[src/rtl/uart_receptor_jogo_pkg.sv]
// Shared definitions for the game-status UART receiver: word layout and byte FSM state codes.
package uart_receptor_jogo_pkg;

  localparam int WORD_W = 16;

  localparam logic [1:0] ST_IDLE  = 2'd0;
  localparam logic [1:0] ST_START = 2'd1;
  localparam logic [1:0] ST_DATA  = 2'd2;
  localparam logic [1:0] ST_STOP  = 2'd3;

  typedef struct packed {
    logic [3:0] estado;
    logic [3:0] macro;
    logic [3:0] micro;
    logic [1:0] resultado_macro;
    logic [1:0] resultado_jogo;
  } status_t;

endpackage

[src/rtl/uart_receptor_jogo_rx_byte.sv]
// 8N1 byte receiver: 2-FF synchroniser on the serial line, then a mid-bit sampling FSM.
module uart_receptor_jogo_rx_byte
  import uart_receptor_jogo_pkg::*;
#(
  parameter int CLKS_PER_BIT = 434
) (
  input  logic       clock,
  input  logic       reset,
  input  logic       s_in,
  output logic [7:0] rx_byte,
  output logic       byte_done,
  output logic       frame_err,
  output logic       active
);

  localparam int CNT_W = $clog2(CLKS_PER_BIT);
  localparam logic [CNT_W-1:0] FULL_LAST = CNT_W'(CLKS_PER_BIT - 1);
  localparam logic [CNT_W-1:0] HALF_LAST = CNT_W'(CLKS_PER_BIT / 2 - 1);

  logic [1:0]       sync_reg;
  logic [1:0]       state_reg;
  logic [CNT_W-1:0] clk_cnt_reg;
  logic [2:0]       bit_cnt_reg;
  logic [7:0]       shift_reg;
  logic             rearm_reg;
  logic             byte_done_reg;
  logic             frame_err_reg;
  logic             rx;

  assign rx = sync_reg[1];

  always_ff @(posedge clock) begin
    if (!reset) begin
      sync_reg      <= 2'b11;
      state_reg     <= ST_IDLE;
      clk_cnt_reg   <= '0;
      bit_cnt_reg   <= '0;
      shift_reg     <= '0;
      rearm_reg     <= 1'b0;
      byte_done_reg <= 1'b0;
      frame_err_reg <= 1'b0;
    end else begin
      sync_reg      <= {sync_reg[0], s_in};
      byte_done_reg <= 1'b0;
      frame_err_reg <= 1'b0;
      case (state_reg)
        ST_IDLE: begin
          clk_cnt_reg <= '0;
          bit_cnt_reg <= '0;
          // After a bad stop bit the line may still be low; wait for idle before re-arming.
          if (rearm_reg) begin
            if (rx) rearm_reg <= 1'b0;
          end else if (!rx) begin
            state_reg <= ST_START;
          end
        end
        ST_START: begin
          if (clk_cnt_reg == HALF_LAST) begin
            clk_cnt_reg <= '0;
            state_reg   <= rx ? ST_IDLE : ST_DATA;
          end else begin
            clk_cnt_reg <= clk_cnt_reg + 1'b1;
          end
        end
        ST_DATA: begin
          if (clk_cnt_reg == FULL_LAST) begin
            clk_cnt_reg <= '0;
            shift_reg   <= {rx, shift_reg[7:1]};
            bit_cnt_reg <= bit_cnt_reg + 1'b1;
            if (bit_cnt_reg == 3'd7) state_reg <= ST_STOP;
          end else begin
            clk_cnt_reg <= clk_cnt_reg + 1'b1;
          end
        end
        ST_STOP: begin
          if (clk_cnt_reg == FULL_LAST) begin
            clk_cnt_reg <= '0;
            state_reg   <= ST_IDLE;
            if (rx) begin
              byte_done_reg <= 1'b1;
            end else begin
              frame_err_reg <= 1'b1;
              rearm_reg     <= 1'b1;
            end
          end else begin
            clk_cnt_reg <= clk_cnt_reg + 1'b1;
          end
        end
        default: state_reg <= ST_IDLE;
      endcase
    end
  end

  assign rx_byte   = shift_reg;
  assign byte_done = byte_done_reg;
  assign frame_err = frame_err_reg;
  assign active    = (state_reg != ST_IDLE);

endmodule

[src/rtl/uart_receptor_jogo.sv]
// Game-status link receiver: pairs two UART bytes (high first) into a 16-bit status word,
// dropping a lone high byte after an idle timeout.
module uart_receptor_jogo
  import uart_receptor_jogo_pkg::*;
#(
  parameter int CLKS_PER_BIT = 434,
  parameter int TIMEOUT_BITS = 20
) (
  input  logic              clock,
  input  logic              reset,
  input  logic              s_in,
  output logic [WORD_W-1:0] o_data,
  output logic [3:0]        o_estado,
  output logic [3:0]        o_macro,
  output logic [3:0]        o_micro,
  output logic [1:0]        o_resultado_macro,
  output logic [1:0]        o_resultado_jogo,
  output logic              valid,
  output logic              frame_error,
  output logic              busy
);

  localparam int TO_LIMIT = TIMEOUT_BITS * CLKS_PER_BIT;
  localparam int TO_W     = $clog2(TO_LIMIT + 1);
  localparam logic [TO_W-1:0] TO_LAST = TO_W'(TO_LIMIT - 1);

  logic [7:0]      rx_byte;
  logic            byte_done;
  logic            frame_err;
  logic            rx_active;

  logic            index_reg;
  logic [7:0]      hi_reg;
  logic [TO_W-1:0] to_cnt_reg;
  status_t         data_reg;
  logic            valid_reg;
  logic            frame_error_reg;

  uart_receptor_jogo_rx_byte #(
    .CLKS_PER_BIT(CLKS_PER_BIT)
  ) u_rx_byte (
    .clock    (clock),
    .reset    (reset),
    .s_in     (s_in),
    .rx_byte  (rx_byte),
    .byte_done(byte_done),
    .frame_err(frame_err),
    .active   (rx_active)
  );

  always_ff @(posedge clock) begin
    if (!reset) begin
      index_reg       <= 1'b0;
      hi_reg          <= '0;
      to_cnt_reg      <= '0;
      data_reg        <= '0;
      valid_reg       <= 1'b0;
      frame_error_reg <= 1'b0;
    end else begin
      valid_reg       <= 1'b0;
      frame_error_reg <= 1'b0;
      if (frame_err) begin
        index_reg       <= 1'b0;
        frame_error_reg <= 1'b1;
      end else if (byte_done) begin
        if (!index_reg) begin
          hi_reg     <= rx_byte;
          index_reg  <= 1'b1;
          to_cnt_reg <= '0;
        end else begin
          data_reg  <= {hi_reg, rx_byte};
          valid_reg <= 1'b1;
          index_reg <= 1'b0;
        end
      end else if (index_reg && !rx_active) begin
        // Counter stops at its last value because the index drops there, so it never wraps.
        if (to_cnt_reg == TO_LAST) index_reg <= 1'b0;
        else                       to_cnt_reg <= to_cnt_reg + 1'b1;
      end
    end
  end

  assign o_data            = data_reg;
  assign o_estado          = data_reg.estado;
  assign o_macro           = data_reg.macro;
  assign o_micro           = data_reg.micro;
  assign o_resultado_macro = data_reg.resultado_macro;
  assign o_resultado_jogo  = data_reg.resultado_jogo;
  assign valid             = valid_reg;
  assign frame_error       = frame_error_reg;
  assign busy              = rx_active || index_reg;

endmodule

[config.mk]
export PLATFORM = asap7
export DESIGN_NAME = uart_receptor_jogo
export DESIGN_NICKNAME = d
export VERILOG_FILES = /design/src/rtl/uart_receptor_jogo_pkg.sv /design/src/rtl/uart_receptor_jogo_rx_byte.sv /design/src/rtl/uart_receptor_jogo.sv
export SDC_FILE = /design/constraint.sdc
export NUM_CORES = 1
export LEC_CHECK = 0
export BUFFER_PORTS_ARGS = -buffer_cell BUFx2_ASAP7_75t_R
export CAP_MARGIN = 10
export CORE_MARGIN = 2
export CORE_UTILIZATION = 55
export CORNER = BC
export CTS_CLUSTER_DIAMETER = 50
export DETAILED_ROUTE_END_ITERATION = 10
export PLACE_DENSITY_LB_ADDON = 0.3
export SLEW_MARGIN = 0
export SYNTH_ARGS = -nofsm -noshare
export SYNTH_HDL_FRONTEND = slang
export SYNTH_HIERARCHICAL = 1
export SYNTH_MINIMUM_KEEP_SIZE = 0
export SYNTH_SLANG_ARGS = --single-unit
[constraint.sdc]
# times in ps, capacitances in fF
create_clock -name clock -period 265 [get_ports clock]
set_input_delay 26.5 -clock clock [delete_from_list [all_inputs] [get_ports clock]]
set_output_delay 26.5 -clock clock [all_outputs]
set_load 10 [all_outputs]
Word level (Yosys, flattened, before mapping) --
Index checks and enable logic that the tools add are counted. W data, S select, Z words.
Storage, ports and cells: output and inout bits 35, memories kept 0, ROM bits 0, bits in writable memories 0, logic and storage cells 91, latch bits 0, bits in registers 68, input bits 3
Cells by class: div/mod/pow operators 0, $lt $le $gt $ge 0, reductions and logical operators 21, equality and inequality tests 16, muxes and demuxes 29, $mul 0, shift-type cells 0, add/sub/neg operators 3, bitwise logic cells 4
Operators by type and width (count):
- $mux W14 | 4
- $pmux W9 S3 | 1
- $mux W9 | 2
- $add A14 B1 Y14 const B | 1
- $eq A14 B14 Y1 const B | 1
- $mux W2 | 7
- $reduce_and A3 Y1 | 4
- $mux W1 | 11
- $ne A2 B1 Y1 const B | 5
- $reduce_bool A2 Y1 | 5
- $add A9 B1 Y9 const B | 1
- $eq A9 B8 Y1 const B | 1
- $eq A9 B9 Y1 const B | 1
- $ne A2 B2 Y1 const B | 4
- $pmux W2 S4 | 1
- $pmux W3 S2 | 1
- $reduce_and A2 Y1 | 3
- $reduce_and A6 Y1 | 1
- $eq A2 B2 Y1 const B | 2
- $not A1 Y1 | 4
- $reduce_and A4 Y1 | 1
- $reduce_or A2 Y1 | 2
- $add A3 B1 Y3 const B | 1
- $eq A3 B3 Y1 const B | 1
- other kinds (8) | 8

Depth between registers and ports, before layout --
Gate-level depths: netlist of the first run.
depth in word-level cells 5, gate-level depth with buffers 8, depth with buffers taken out 6

Modules after synthesis --
The synthesis of the first run kept the hierarchy.
By module, submodules not included:
- uart_receptor_jogo | times used 1, cells an instance 248, area an instance 29.714 µm², sequential area each 11.956 µm²
- uart_receptor_jogo_rx_byte | times used 1, cells an instance 136, area an instance 18.035 µm², sequential area each 7.873 µm²

Worst setup path after synthesis of the first run --
OpenSTA, ideal clock, no wires.
kind register -> register, start register to_cnt_reg[0], end register to_cnt_reg[11], data arrival time 206.4 ps, setup time 15.2 ps, slack 43.4 ps, data required time 249.8 ps, path buffers 1, cell stages (with the launch flop) 7, clock period less this slack 221.6 ps, path through DFFHQNx1 OR5x1 OR4x1 OAI21x1 BUFx6f AND3x1 OA31x2
On the way: word-level cells in the longest chain between the ends 4, elaborated cells on any way between the ends 7, those cells by class add/sub: 1; eq/ne: 2; mux: 3; reduce/logical: 1
RTL lines:
- start: declaration | RTL line uart_receptor_jogo.sv:34 | logic [TO_W-1:0] to_cnt_reg;
- start signal: assignment | RTL line uart_receptor_jogo.sv:78 | else to_cnt_reg <= to_cnt_reg + 1'b1;
- $add A14 B1 Y14 | RTL line uart_receptor_jogo.sv:78
- $mux W14 | RTL line uart_receptor_jogo.sv:77 | if (to_cnt_reg == TO_LAST) index_reg <= 1'b0;
- $mux W14 | RTL line uart_receptor_jogo.sv:75 | end else if (index_reg && !rx_active) begin
- $mux W14 | RTL line uart_receptor_jogo.sv:65 | end else if (byte_done) begin
Several ways; a longest one is shown, not always the timed one. The select of a mux whose other input is x is not followed. A chain may end at the register's enable or synchronous reset.

Worst setup path after layout of the first run --
start register to_cnt_reg[2], end register to_cnt_reg[11]
The elaborated chain is that of the path after synthesis.

==> impl_results.md, run 1 <==
- Worst Max-Slew Pin Slew: 94.2 ps
- Die Ht: 13.3 um
- Sequential area share after synthesis: 0.415
- Crit-path max FO: 15
- Largest register FFs: 14
- Sw Share: 0.216
- Final Hold Viols: 0
- DIE WIDTH: 13.3 um
- RSZ-0062 raised after global routing: no
- Setup TNS: 0 ps
- Hpwl dp: 544 um
- Post-layout min period: 241 ps
- Row cnt: 33
- Switching power total: 0.000147 W
- DRT M2 WL: 353 um
- CTS buffer count: 9
- MaxCap Viol Count: 0
- CTS Hold Bufs: 1
- CTS tree: built
- DRT Wirelength: 762 um
- Mapped Area: ~48 um^2
- Crit start category: flop
- Cells after synthesis: 384
- Nets: approximately 400
- # DRC: 0
- Worst EP required: between 300 and 400 ps
- GRT Util Overall: 0.0518
- WHS: 4.53 ps
- CTS sink count: 68
- IO Port Bufs: 37
- Area delta synth->final: 8.58%
- Crit path to: to_cnt_reg[11]
- Total gr overflow: 0
- Core area: 82.3 um^2
- Status: finished, final reports clean
- M3 routed WL: 328 um
- Pre-CTS WS: around 27 ps
- Arrival time of the worst setup path: 278 ps
- Top post-synthesis cells by area: DFFHQNx1 (42%), OA211x2 (9.0%), NAND2x1 (8.1%)
- CP Cell Sequence: OR5x1, OR4x1, OAI21x1, AND3x1, OA31x2
- Worst-Skew Late Latency: 46 ps
- Yosys top cell by area: DFFHQNx1
- Die area: 177 um^2
- WS Path Type: flop to flop
- N_diodes: 0
- Worst R2R Path Depth: 5
- Combinational share of power: 0.019
- Largest stage delay, worst path: 52 ps
- Layout Utilization: 0.630
- Pwr/cell area: roughly 13000 mW/mm^2
- Cell variety after synth: 34
- Worst r2r src: to_cnt_reg[2]
- Routed wire length per instance: around 1.6 um
- Sequential Power Share: 0.568
- Crit path setup slack, layout: 24.3 ps
- Crit path from: to_cnt_reg[2]
- Cell-internal power: 0.000532 W
- Largest net degree at the start of global routing: 35
- R2R Path End: to_cnt_reg[11]
- Post-CTS sizing: 0
- CTS clk-pin slew, worst paths: roughly 26 ps
- DR vias: between 3000 and 4000
- First-pass GRT wire length: 1260 um
- Top sig layer: M5
- Max Clock Skew: 4.06 ps
- TritonRoute pass-1 iters: 3
- # setup viols final: 0
- Setup crit end kind: flop
- Starting Density: 0.580
- # IOs: 38
- Synthesized flop and latch total: 68
- # Post-CTS Setup Buffers: 0
- FFs w/ async S/R, synth: 0
- Post-route ant nets: 0
- Relative max-transition margin: 0.706
- # H-tree levels: 3
- Slew Limit Fails: 0
- Fin crit share: 0.908
- Fmax: 4.16 GHz
- M4 Wirelength: around 70 um
- Leak: 33.8 nW
- Post-synth top area share: 0.415
- Ys Warns: 33
- Synthesized area per cell: 0.124 um^2
- Root Buffer: BUFx2
- Main synth FF type: DFFHQNx1
- Avg Vias per Cell: 6.64
- Vias in the first global route: 2879
- CTS Buffer Depth: 2
- Layout cell share with drive strength beyond 1: 0.331
- Initial DRC Count: 127
- Min-Delay Path Class: input port to flop
- VDD IR max: 0.00332 V
- Syn_nets: 387
- Slowest stage cell, crit path: DFFHQNx1
- Reg2reg setup slack: approximately 24 ps
- Clock power frac: 0.413
- Global placement routability congestion: 0.562
-- power by group through the flow --
stage | sequential, W | combinational (W) | clock, W
floorplan | 0.000401 | 0.0000108 | 0
global placement | 0.000401 | 0.0000127 | 0
detailed placement | 0.000401 | 0.0000128 | 0
CTS | 0.000385 | 0.0000131 | 0.000283
global route | 0.000385 | 0.0000138 | 0.000297
finish | 0.000385 | 0.0000131 | 0.000280
-- cells by family after synthesis --
kind of cell	after synthesis	share of synthesized area
AOI/OAI and AO/OA	74	0.176
xor gates and xnor gates	3	0.0101
buffers and inverters	100	0.122
DFF	68	0.415
and+or+nand+nor	139	0.276
-- layer usage --
| layer | global-route usage | up-vias |
|---|---|---|
| M1 | - | 1330 |
| M2 | 0.130 | 1665 |
| M3 | 0.0886 | 153 |
| M4 | 0.0233 | 17 |
| M5 | 0.0116 | 0 |
| M6 | 0 | 0 |
| M7 | 0 | - |
-- area by class of cell --
type | count | area, um^2
clock inverter | 2 | 0.146
timing repair buffer | 45 | 3.38
fill | 441 | 30.4
clock buffer | 14 | 1.59
sequential | 68 | 19.8
tap | 66 | 1.92
inverter | 66 | 2.89
multi-input combinational | 216 | 22.1
-- placed cells by master (no fill, tap or decap), types with 3 or more instances in the layout --
master / instances
AO32x1: 9
DFFHQNx1: 68
NAND2x1: 44
AND4x2: 3
NOR2x1: 13
INVx1: 66
OAI21x1: 4
OR5x1: 5
OR4x1: 5
AND3x1: 20
BUFx3: 7
AND2x2: 10
AND5x1: 3
AO22x1: 4
OA211x2: 37
AND4x1: 8
AO21x1: 8
OR2x2: 8
OA21x2: 9
BUFx2: 49
OR3x1: 13
-- synthesized netlist by cell type (2+ instances only) --
library cell,count
NOR2x1,13
OR3x1,13
NAND2x1,44
DFFHQNx1,68
OR2x2,8
AO22x1,4
OAI21x1,4
AND5x1,3
BUFx2,28
AND4x1,8
OR4x1,5
AND4x2,3
OA211x2,37
NAND3x1,2
AOI21x1,2
AO32x1,9
INVx1,66
OA21x2,9
XOR2x2,2
AO21x1,8
AND3x1,20
OR5x1,5
AND2x2,10
BUFx6f,3
-- how the worst min path moves through the flow --
| stage | end | startpoint | depth (start not counted) |
|---|---|---|---|
| floorplan | u_rx_byte/sync_reg[1] | u_rx_byte/sync_reg[0] | 1 |
| global route | u_rx_byte/sync_reg[0] | s_in | 3 |
| finish | u_rx_byte/sync_reg[0] | s_in | 3 |
| detailed placement | u_rx_byte/sync_reg[1] | u_rx_byte/sync_reg[0] | 1 |
| global placement | u_rx_byte/sync_reg[1] | u_rx_byte/sync_reg[0] | 1 |
| CTS | u_rx_byte/sync_reg[0] | s_in | 3 |
-- metrics by stage --
stage | area, um^2 | power, W | instances
final | 51.8 | 0.000678 | 477
after global routing | 51.8 | 0.000697 | 477
after CTS | 51.8 | 0.000681 | 477
after detailed placement | 50.0 | 0.000414 | 460
after global placement | 50.0 | 0.000414 | 460
after floorplan | 47.7 | 0.000412 | 384
-- critical path: cells and delay by family (launching register included) --
family	cells	cell delay, ps
and+or+nand+nor	3	111
AOI/OAI and AO/OA	2	67
DFF	1	52
Power figures use the tool's default switching activity.
==> inputs of run 2 (changes only) <==
--- a/config.mk
+++ b/config.mk
@@ -10,12 +10,11 @@
 export CORE_MARGIN = 2
 export CORE_UTILIZATION = 55
 export CORNER = BC
+export CTS_BUF_LIST = BUFx16f_ASAP7_75t_R
 export CTS_CLUSTER_DIAMETER = 50
 export DETAILED_ROUTE_END_ITERATION = 10
 export PLACE_DENSITY_LB_ADDON = 0.3
 export SLEW_MARGIN = 0
 export SYNTH_ARGS = -nofsm -noshare
 export SYNTH_HDL_FRONTEND = slang
-export SYNTH_HIERARCHICAL = 1
-export SYNTH_MINIMUM_KEEP_SIZE = 0
 export SYNTH_SLANG_ARGS = --single-unit
==> impl_results.md, run 2 <==
- Hold path startpoint: s_in (unchanged)
- IO Port Bufs: 37 (unchanged)
- WS Path Type: flop to flop (unchanged)
- Root Buffer: BUFx16f (was BUFx2)
- Synthesized flop and latch total: 68 (unchanged)
- Post-layout min period: 219 ps (was 241 ps)
- Sequential area share after synthesis: 0.404 (was 0.415)
- # H-tree levels: 3 (unchanged)
- CTS sink count: 68 (unchanged)
- Placed Area: 50.8 um^2 (was 50.0 um^2)
- CP Cell Sequence: NOR3x2, AND4x1, AND4x2, NOR2x2, AO221x2 (was OR5x1, OR4x1, OAI21x1, AND3x1, OA31x2)
- # Post-CTS Setup Buffers: 0 (unchanged)
- N_diodes: 0 (unchanged)
- Routed wire length per instance: 1.69 um (was 1.60 um)
- Top post-synthesis cells by area: DFFHQNx1 (40%), OA211x2 (11%), NAND2x1 (7.9%) (was DFFHQNx1 (42%), OA211x2 (9.0%), NAND2x1 (8.1%))
- Cell variety after synth: 31 (was 34)
- M3 routed WL: 370 um (was 328 um)
- Synthesized area per cell: 0.125 um^2 (was 0.124 um^2)
- Die Ht: 13.4 um (was 13.3 um)
- DIE WIDTH: 13.4 um (was 13.3 um)
- Post-route ant nets: 0 (unchanged)
- Die area: 181 um^2 (was 177 um^2)
- Yosys top cell by area: DFFHQNx1 (unchanged)
- DRT Wirelength: 806 um (was 762 um)
- Commonest non-fill, non-tap cell in the layout: DFFHQNx1 (unchanged)
- M4 Use GR: 0.0226 (was 0.0233)
- Vias in the first global route: 2959 (was 2879)
- Crit-path max FO: 15 (unchanged)
- First-pass GRT wire length: 1360 um (was 1260 um)
- CTS Hold Bufs: 0 (was 1)
- RSZ-0062 raised after global routing: no (unchanged)
- Layout cell share with drive strength beyond 1: 0.343 (was 0.331)
- Global-route M3 utilization: 0.0978 (was 0.0886)
- Area delta synth->final: 11.8% (was 8.58%)
- Mapped Area: 49.0 um^2 (was 47.7 um^2)
- Worst-Skew Late Latency: 39 ps (was 46 ps)
- Largest net degree at the start of global routing: 43 (was 35)
- # setup viols final: 0 (unchanged)
- # IOs: 38 (unchanged)
- CTS Buffer Depth: 2 (unchanged)
- Row cnt: 34 (was 33)
- GRT Util Overall: 0.0552 (was 0.0518)
- Starting Density: 0.572 (was 0.580)
- Cells after synthesis: 392 (was 384)
- Post-synth top area share: 0.404 (was 0.415)
- Nets: 406 (was 409)
- Relative max-transition margin: 0.685 (was 0.706)
- Largest register FFs: 14 (unchanged)
- Crit path from: to_cnt_reg[0] (was to_cnt_reg[2])
- Cell family with most CP delay: simple AND/OR/NAND/NOR gates (unchanged)
- VDD IR max: 0.00675 V (was 0.00332 V)
- Global placement routability congestion: 0.541 (was 0.562)
- Total gr overflow: 0 (unchanged)
- Worst R2R Path Depth: 5 (unchanged)
- Reg2reg setup slack: 46 ps (was 24 ps)
- Min-Delay Path Class: input port to flop (unchanged)
- Worst r2r src: to_cnt_reg[0] (was to_cnt_reg[2])
- CTS clk-pin slew, worst paths: 10 ps (was 26 ps)
- Post-CTS sizing: 0 (unchanged)
- Core area: 85.8 um^2 (was 82.3 um^2)
- Slowest stage cell, crit path: DFFHQNx1 (unchanged)
- DR vias: 3372 (was 3165)
- M4 Wirelength: 71 um (was 70 um)
- R2R Path End: to_cnt_reg[12] (was to_cnt_reg[11])
- Crit path to: to_cnt_reg[12] (was to_cnt_reg[11])
- CTS buffer count: 9 (unchanged)
- MaxCap Viol Count: 0 (unchanged)
- Setup TNS: 0 ps (unchanged)
- Final Hold Viols: 0 (unchanged)
- Setup crit end kind: flop (unchanged)
- Ys Warns: 1 (was 33)
- Global routing's busiest layer: M2 (unchanged)
- Cell with the most instances after synthesis: DFFHQNx1 (unchanged)
- TritonRoute pass-1 iters: 4 (was 3)
- Initial DRC Count: 182 (was 127)
- Max Clock Skew: 4.34 ps (was 4.06 ps)
- Largest stage delay, worst path: 57 ps (was 52 ps)
- Worst EP required: 298 ps (was 303 ps)
- Leak: 37.4 nW (was 33.8 nW)
- FFs w/ async S/R, synth: 0 (unchanged)
- Stages on worst setup path: 5 (unchanged)
- DRT M2 WL: 351 um (was 353 um)
- Most frequent cells after synthesis: DFFHQNx1 (68), INVx1 (65), OA211x2 (47) (was DFFHQNx1 (68), INVx1 (66), NAND2x1 (44))
- Routing usage on M2: 0.136 (was 0.130)
- Slew Limit Fails: 0 (unchanged)
- Arrival time of the worst setup path: 253 ps (was 278 ps)
- Crit start category: flop (unchanged)
- Avg Vias per Cell: 7.08 (was 6.64)
- Most frequent cells in the layout: DFFHQNx1 (68), INVx1 (65), OA211x2 (47), NAND2x1 (44), BUFx2 (37) (was DFFHQNx1 (68), INVx1 (66), BUFx2 (49), NAND2x1 (44), OA211x2 (37))
- Worst Max-Slew Pin Slew: 101 ps (was 94.2 ps)
- Buf/Inv on CP: 0 (unchanged)
- CTS tree: built (unchanged)
- Syn_nets: 395 (was 387)
- Design area: 54.8 um^2 (was 51.8 um^2)
- Status: finished, final reports clean (unchanged)
- Hpwl dp: 554 um (was 544 um)
- # DRC: 0 (unchanged)
- Fin crit share: 0.828 (was 0.908)
- Layout Utilization: 0.639 (was 0.630)
- Pwr/cell area: 18100 mW/mm^2 (was 13100 mW/mm^2)
- Main synth FF type: DFFHQNx1 (unchanged)
- Fmax: 4.56 GHz (was 4.16 GHz)
## run 2: cell count changes after synthesis, moves of 3 or more
cell      change
AND3x1        +3
AND4x1        +6
AND5x1        +4
AO21x1        -5
AO221x1       +4
AO221x2       +6
AO22x1        -4
AO32x1        -8
AOI221x1      +4
BUFx2         +8
NOR2x1        -5
OA211x2      +10
OA21x2        -4
OR5x1         -3
## run 2: cells by family after synthesis
logic type                after synthesis  synth area share
AOI/OAI and AO/OA                      76             0.195
DFF                                    68             0.404
buffers and inverters                 107             0.126
and+or+nand+nor                       138             0.265
xor gates and xnor gates                3           0.00981
## run 2: per-stage QoR
stage	hold WS, ps	power (W)	worst slack (ps)	instances
2_1_floorplan	30.4	0.000416	66.7	392
4_1_cts	2.11	0.000996	45.3	476
6_report	2.17	0.000991	45.6	476
3_3_place_gp	31.2	0.000417	47.4	460
3_5_place_dp	31.4	0.000417	43.6	460
5_1_grt	3.31	0.00101	41.7	476
## run 2: report_power, final
part           internal, W  leakage [nW]  switching (W)
Sequential        0.000391          11.2     0.00000190
Combinational   0.00000424          22.4      0.0000101
Clock             0.000387          3.93       0.000197
Total             0.000782          37.4       0.000209
## run 2: how the worst min path moves through the flow
| stage | endpoint | depth (start not counted) | slack [ps] |
|---|---|---|---|
| 2_1_floorplan | u_rx_byte.sync_reg[1] | 1 | 30 |
| 3_3_place_gp | u_rx_byte.sync_reg[1] | 1 | 31 |
| 3_5_place_dp | u_rx_byte.sync_reg[1] | 1 | 31 |
| 4_1_cts | u_rx_byte.sync_reg[0] | 2 | 2 |
| 5_1_grt | u_rx_byte.sync_reg[0] | 2 | 3 |
| 6_report | u_rx_byte.sync_reg[0] | 2 | 2 |
## run 2: layer usage
layer,vias to the layer above,share of wire
M7,-,0
M6,0,0
M5,2,0.015
M4,23,0.088
M3,177,0.46
M2,1815,0.44
M1,1355,-
## run 2: layout make-up
class / count / area [um^2]
fill: 429 / 31.0
clock buffer: 11 / 3.53
tap: 68 / 1.98
multi-input combinational: 217 / 23.0
clock inverter: 5 / 0.452
sequential: 68 / 19.8
timing repair buffer: 42 / 3.13
inverter: 65 / 2.84
## run 2: worst reg2reg max path: stages (launching register included)
cell and delay, ps:
DFFHQNx1 57, NOR3x2 17, AND4x1 29, AND4x2 46
NOR2x2 30, AO221x2 36
==> inputs of run 3 (changes only) <==
--- a/config.mk
+++ b/config.mk
@@ -5,6 +5,7 @@
 export SDC_FILE = /design/constraint.sdc
 export NUM_CORES = 1
 export LEC_CHECK = 0
+export ABC_AREA = 1
 export BUFFER_PORTS_ARGS = -buffer_cell BUFx2_ASAP7_75t_R
 export CAP_MARGIN = 10
 export CORE_MARGIN = 2
==> constraint.sdc (replaced) <==
# times in ps, capacitances in fF
create_clock -name clock -period 221 [get_ports clock]
set_input_delay 22.1 -clock clock [delete_from_list [all_inputs] [get_ports clock]]
set_output_delay 22.1 -clock clock [all_outputs]
set_load 10 [all_outputs]
==> impl_results.md, run 3 <==
- Leak: 38.3 nW (was 37.4 nW)
- Worst R2R Path Depth: 8 (was 5)
- MaxCap Viol Count: 0 (unchanged)
- DR vias: 3148 (was 3372)
- Initial DRC Count: 100 (was 182)
- Post-route ant nets: 0 (unchanged)
- Cell-internal power: 0.000959 W (was 0.000782 W)
- Final Hold Viols: 0 (unchanged)
- Ys Warns: 1 (unchanged)
- CTS sink count: 68 (unchanged)
- Crit start category: flop (unchanged)
- Top post-synthesis cells by area: DFFHQNx1 (38%), NAND2x1 (11%), NOR2x1 (8.0%) (was DFFHQNx1 (40%), OA211x2 (11%), NAND2x1 (7.9%))
- Fmax: 4.98 GHz (was 4.56 GHz)
- Switching power total: 0.000315 W (was 0.000209 W)
- Starting Density: 0.573 (was 0.572)
- CTS tree: built (unchanged)
- Crit path setup slack, layout: 20.2 ps (was 45.6 ps)
- FFs w/ async S/R, synth: 0 (unchanged)
- Most frequent cells in the layout: INVx1 (70), DFFHQNx1 (68), NAND2x1 (67), NOR2x1 (48), BUFx2 (38) (was DFFHQNx1 (68), INVx1 (65), OA211x2 (47), NAND2x1 (44), BUFx2 (37))
- Adder-cell share of the synthesized area: 0 (unchanged)
- Global placement routability congestion: 0.547 (was 0.541)
- Simple-gate share of the synthesized area: 0.291 (was 0.265)
- DRT Wirelength: 766 um (was 806 um)
- Most frequent cells after synthesis: INVx1 (69), DFFHQNx1 (68), NAND2x1 (67) (was DFFHQNx1 (68), INVx1 (65), OA211x2 (47))
- Slew Limit Fails: 0 (unchanged)
- # H-tree levels: 3 (unchanged)
- Design area: 58.9 um^2 (was 54.8 um^2)
- N_diodes: 0 (unchanged)
- # IOs: 38 (unchanged)
- Worst-Skew Late Latency: 37 ps (was 39 ps)
- VDD IR max: 0.00847 V (was 0.00675 V)
- CP Cell Sequence: NOR2x2, NAND2x2, NOR2x1, NAND2x1, NOR2x1, AOI21x1, OAI21x1, NOR2x2 (was NOR3x2, AND4x1, AND4x2, NOR2x2, AO221x2)
- Compound-Gate Fraction of Synth Area: 0.192 (was 0.195)
- Sw Share: 0.247 (was 0.211)
- Setup TNS: 0 ps (unchanged)
- Worst Max-Slew Pin Slew: 75.2 ps (was 101 ps)
- Post-synth top area share: 0.377 (was 0.404)
- First-pass GRT wire length: 1350 um (was 1360 um)
- DIE WIDTH: 13.8 um (was 13.4 um)
- Arrival time of the worst setup path: 225 ps (was 253 ps)
- CTS clk-pin slew, worst paths: 8 ps (was 10 ps)
- Cell family with most CP delay: simple AND/OR/NAND/NOR gates (unchanged)
- Relative max-transition margin: 0.765 (was 0.685)
- Worst EP required: 246 ps (was 298 ps)
- Layout cell share with drive strength beyond 1: 0.283 (was 0.343)
- Worst Hold Depth: 3 (was 2)
- Nets: 457 (was 406)
- Setup crit end kind: flop (unchanged)
- Routed wire length per instance: 1.45 um (was 1.69 um)
- # fillers: 474 (was 429)
- Avg Vias per Cell: 5.95 (was 7.08)
- Commonest non-fill, non-tap cell in the layout: INVx1 (was DFFHQNx1)
- Die area: 190 um^2 (was 181 um^2)
- GRT Util Overall: 0.0526 (was 0.0552)
- Post-layout min period: 201 ps (was 219 ps)
- Cells after synthesis: 426 (was 392)
- Buf/Inv on CP: 0 (unchanged)
- Pre-CTS WS: 20.2 ps (was 43.6 ps)
- Synthesized flop and latch total: 68 (unchanged)
- Post-synthesis xor/xnor area fraction: 0.0152 (was 0.00981)
- RSZ-0062 raised after global routing: no (unchanged)
- Placed Area: 55.2 um^2 (was 50.8 um^2)
- Largest register FFs: 14 (unchanged)
- Hpwl dp: 590 um (was 554 um)
- Post-CTS sizing: 0 (unchanged)
- Largest family of logic cells by synthesized area: simple AND/OR/NAND/NOR gates (unchanged)
- Sequential area share after synthesis: 0.377 (was 0.404)
- Core area: 91.9 um^2 (was 85.8 um^2)
- Largest stage delay, worst path: 50 ps (was 57 ps)
- WS Path Type: flop to flop (unchanged)
- Status: finished, final reports clean (unchanged)
- Synthesized area per cell: 0.124 um^2 (was 0.125 um^2)
- Cell with the most instances after synthesis: INVx1 (was DFFHQNx1)
- # DRC: 0 (unchanged)
- CTS Buffer Depth: 2 (unchanged)
- Main synth FF type: DFFHQNx1 (unchanged)
- Combinational share of power: 0.108 (was 0.014)
- Min-Delay Path Class: input port to flop (unchanged)
- TritonRoute pass-1 iters: 3 (was 4)
- Crit-path max FO: 6 (was 15)
- IO Port Bufs: 37 (unchanged)
- Total gr overflow: 0 (unchanged)
- # setup viols final: 0 (unchanged)
- CTS buffer count: 9 (unchanged)
- Vias in the first global route: 3085 (was 2959)
- Yosys top cell by area: DFFHQNx1 (unchanged)
- Stages on worst setup path: 8 (was 5)
- Mapped Area: 52.7 um^2 (was 49.0 um^2)
- Slowest stage cell, crit path: DFFHQNx1 (unchanged)
- Largest net degree at the start of global routing: 36 (was 43)
- Root Buffer: BUFx16f (unchanged)
- Sequential Power Share: 0.386 (was 0.396)
- Clock power frac: 0.506 (was 0.590)
- Row cnt: 35 (was 34)
- Max Clock Skew: 2.83 ps (was 4.34 ps)
- Die Ht: 13.8 um (was 13.4 um)
- Fin crit share: 0.908 (was 0.828)
- Pwr/cell area: 21600 mW/mm^2 (was 18100 mW/mm^2)
- Area delta synth->final: 11.8% (about the same)
- Cell variety after synth: 27 (was 31)
- Syn_nets: 429 (was 395)
run 3: cell count changes in the layout (fill, tap and decap cells not counted), sizes merged, moves of 9 or more:
cell / previous run / this run
OA211: 47 / 24
INV: 70 / 79
AND4: 15 / 0
AO221: 10 / 0
AOI21: 1 / 25
NOR2: 9 / 52
AND3: 23 / 9
OAI21: 4 / 17
OR3: 12 / 0
NAND2: 44 / 71
run 3: power by group through the flow:
stage / Sequential [W] / Combinational [W] / Clock [W]
global placement: 0.000503 / 0.000136 / 0
floorplan: 0.000502 / 0.000129 / 0
finish: 0.000492 / 0.000137 / 0.000644
CTS: 0.000492 / 0.000138 / 0.000649
detailed placement: 0.000503 / 0.000138 / 0
global route: 0.000492 / 0.000144 / 0.000668
run 3: final timing paths:
| kind | start | endpoint | slack, ps |
|---|---|---|---|
| hold / removal | s_in | u_rx_byte.sync_reg[0] | 13 |
| setup / recovery | to_cnt_reg[0] | to_cnt_reg[13] | 20 |
| setup reg to reg | to_cnt_reg[0] | to_cnt_reg[13] | 20 |
| hold reg to reg | u_rx_byte.sync_reg[0] | u_rx_byte.sync_reg[1] | 31 |
run 3: per-stage QoR:
| stage | hold slack, ps | util | total power, W | cells |
|---|---|---|---|---|
| after floorplan | 27.3 | - | 0.000631 | 426 |
| after global placement | 30.9 | 0.600 | 0.000639 | 512 |
| after detailed placement | 30.7 | 0.600 | 0.000641 | 512 |
| after CTS | 10.9 | 0.641 | 0.00128 | 529 |
| after global routing | 10.9 | 0.641 | 0.00130 | 529 |
| final | 12.6 | 0.641 | 0.00127 | 529 |
run 3: kinds of logic after synthesis:
kind of cell	after synthesis
xor+xnor	5
compound gates	86
simple gates	161
buf+inv	106
flops	68
run 3: cell type report:
| class | count | area (um^2) | area share |
|---|---|---|---|
| clock buffer | 10 | 3.21 | 0.0545 |
| multi-input combinational | 252 | 26.3 | 0.446 |
| tap | 70 | 2.04 | 0.0347 |
| timing repair buffer | 50 | 3.82 | 0.0649 |
| inverter | 73 | 3.27 | 0.0555 |
| clock inverter | 6 | 0.437 | 0.00743 |
| sequential | 68 | 19.8 | 0.337 |
run 3: timing repair:
item | CTS | global route
setup buffers | 0 | 0
hold buffers | 1 | 0
hold endpoints to repair | 1 | 0
run 3: per-layer routing:
layer	wire length, um	global-route usage	part of all wire	vias up
M4	38	0.0150	0.050	35
M2	339	0.118	0.44	1644
M6	0	0	0	0
M3	368	0.103	0.48	102
M7	0	0	0	-
M1	-	-	-	1367
M5	19	0.0189	0.025	0
run 3: worst reg2reg max path, delay by kind of cell, from the launching register on:
kind	cells	stage delay, ps
AND/OR/NAND/NOR	6	114
AO/OA/AOI/OAI	2	25
flip-flops	1	50
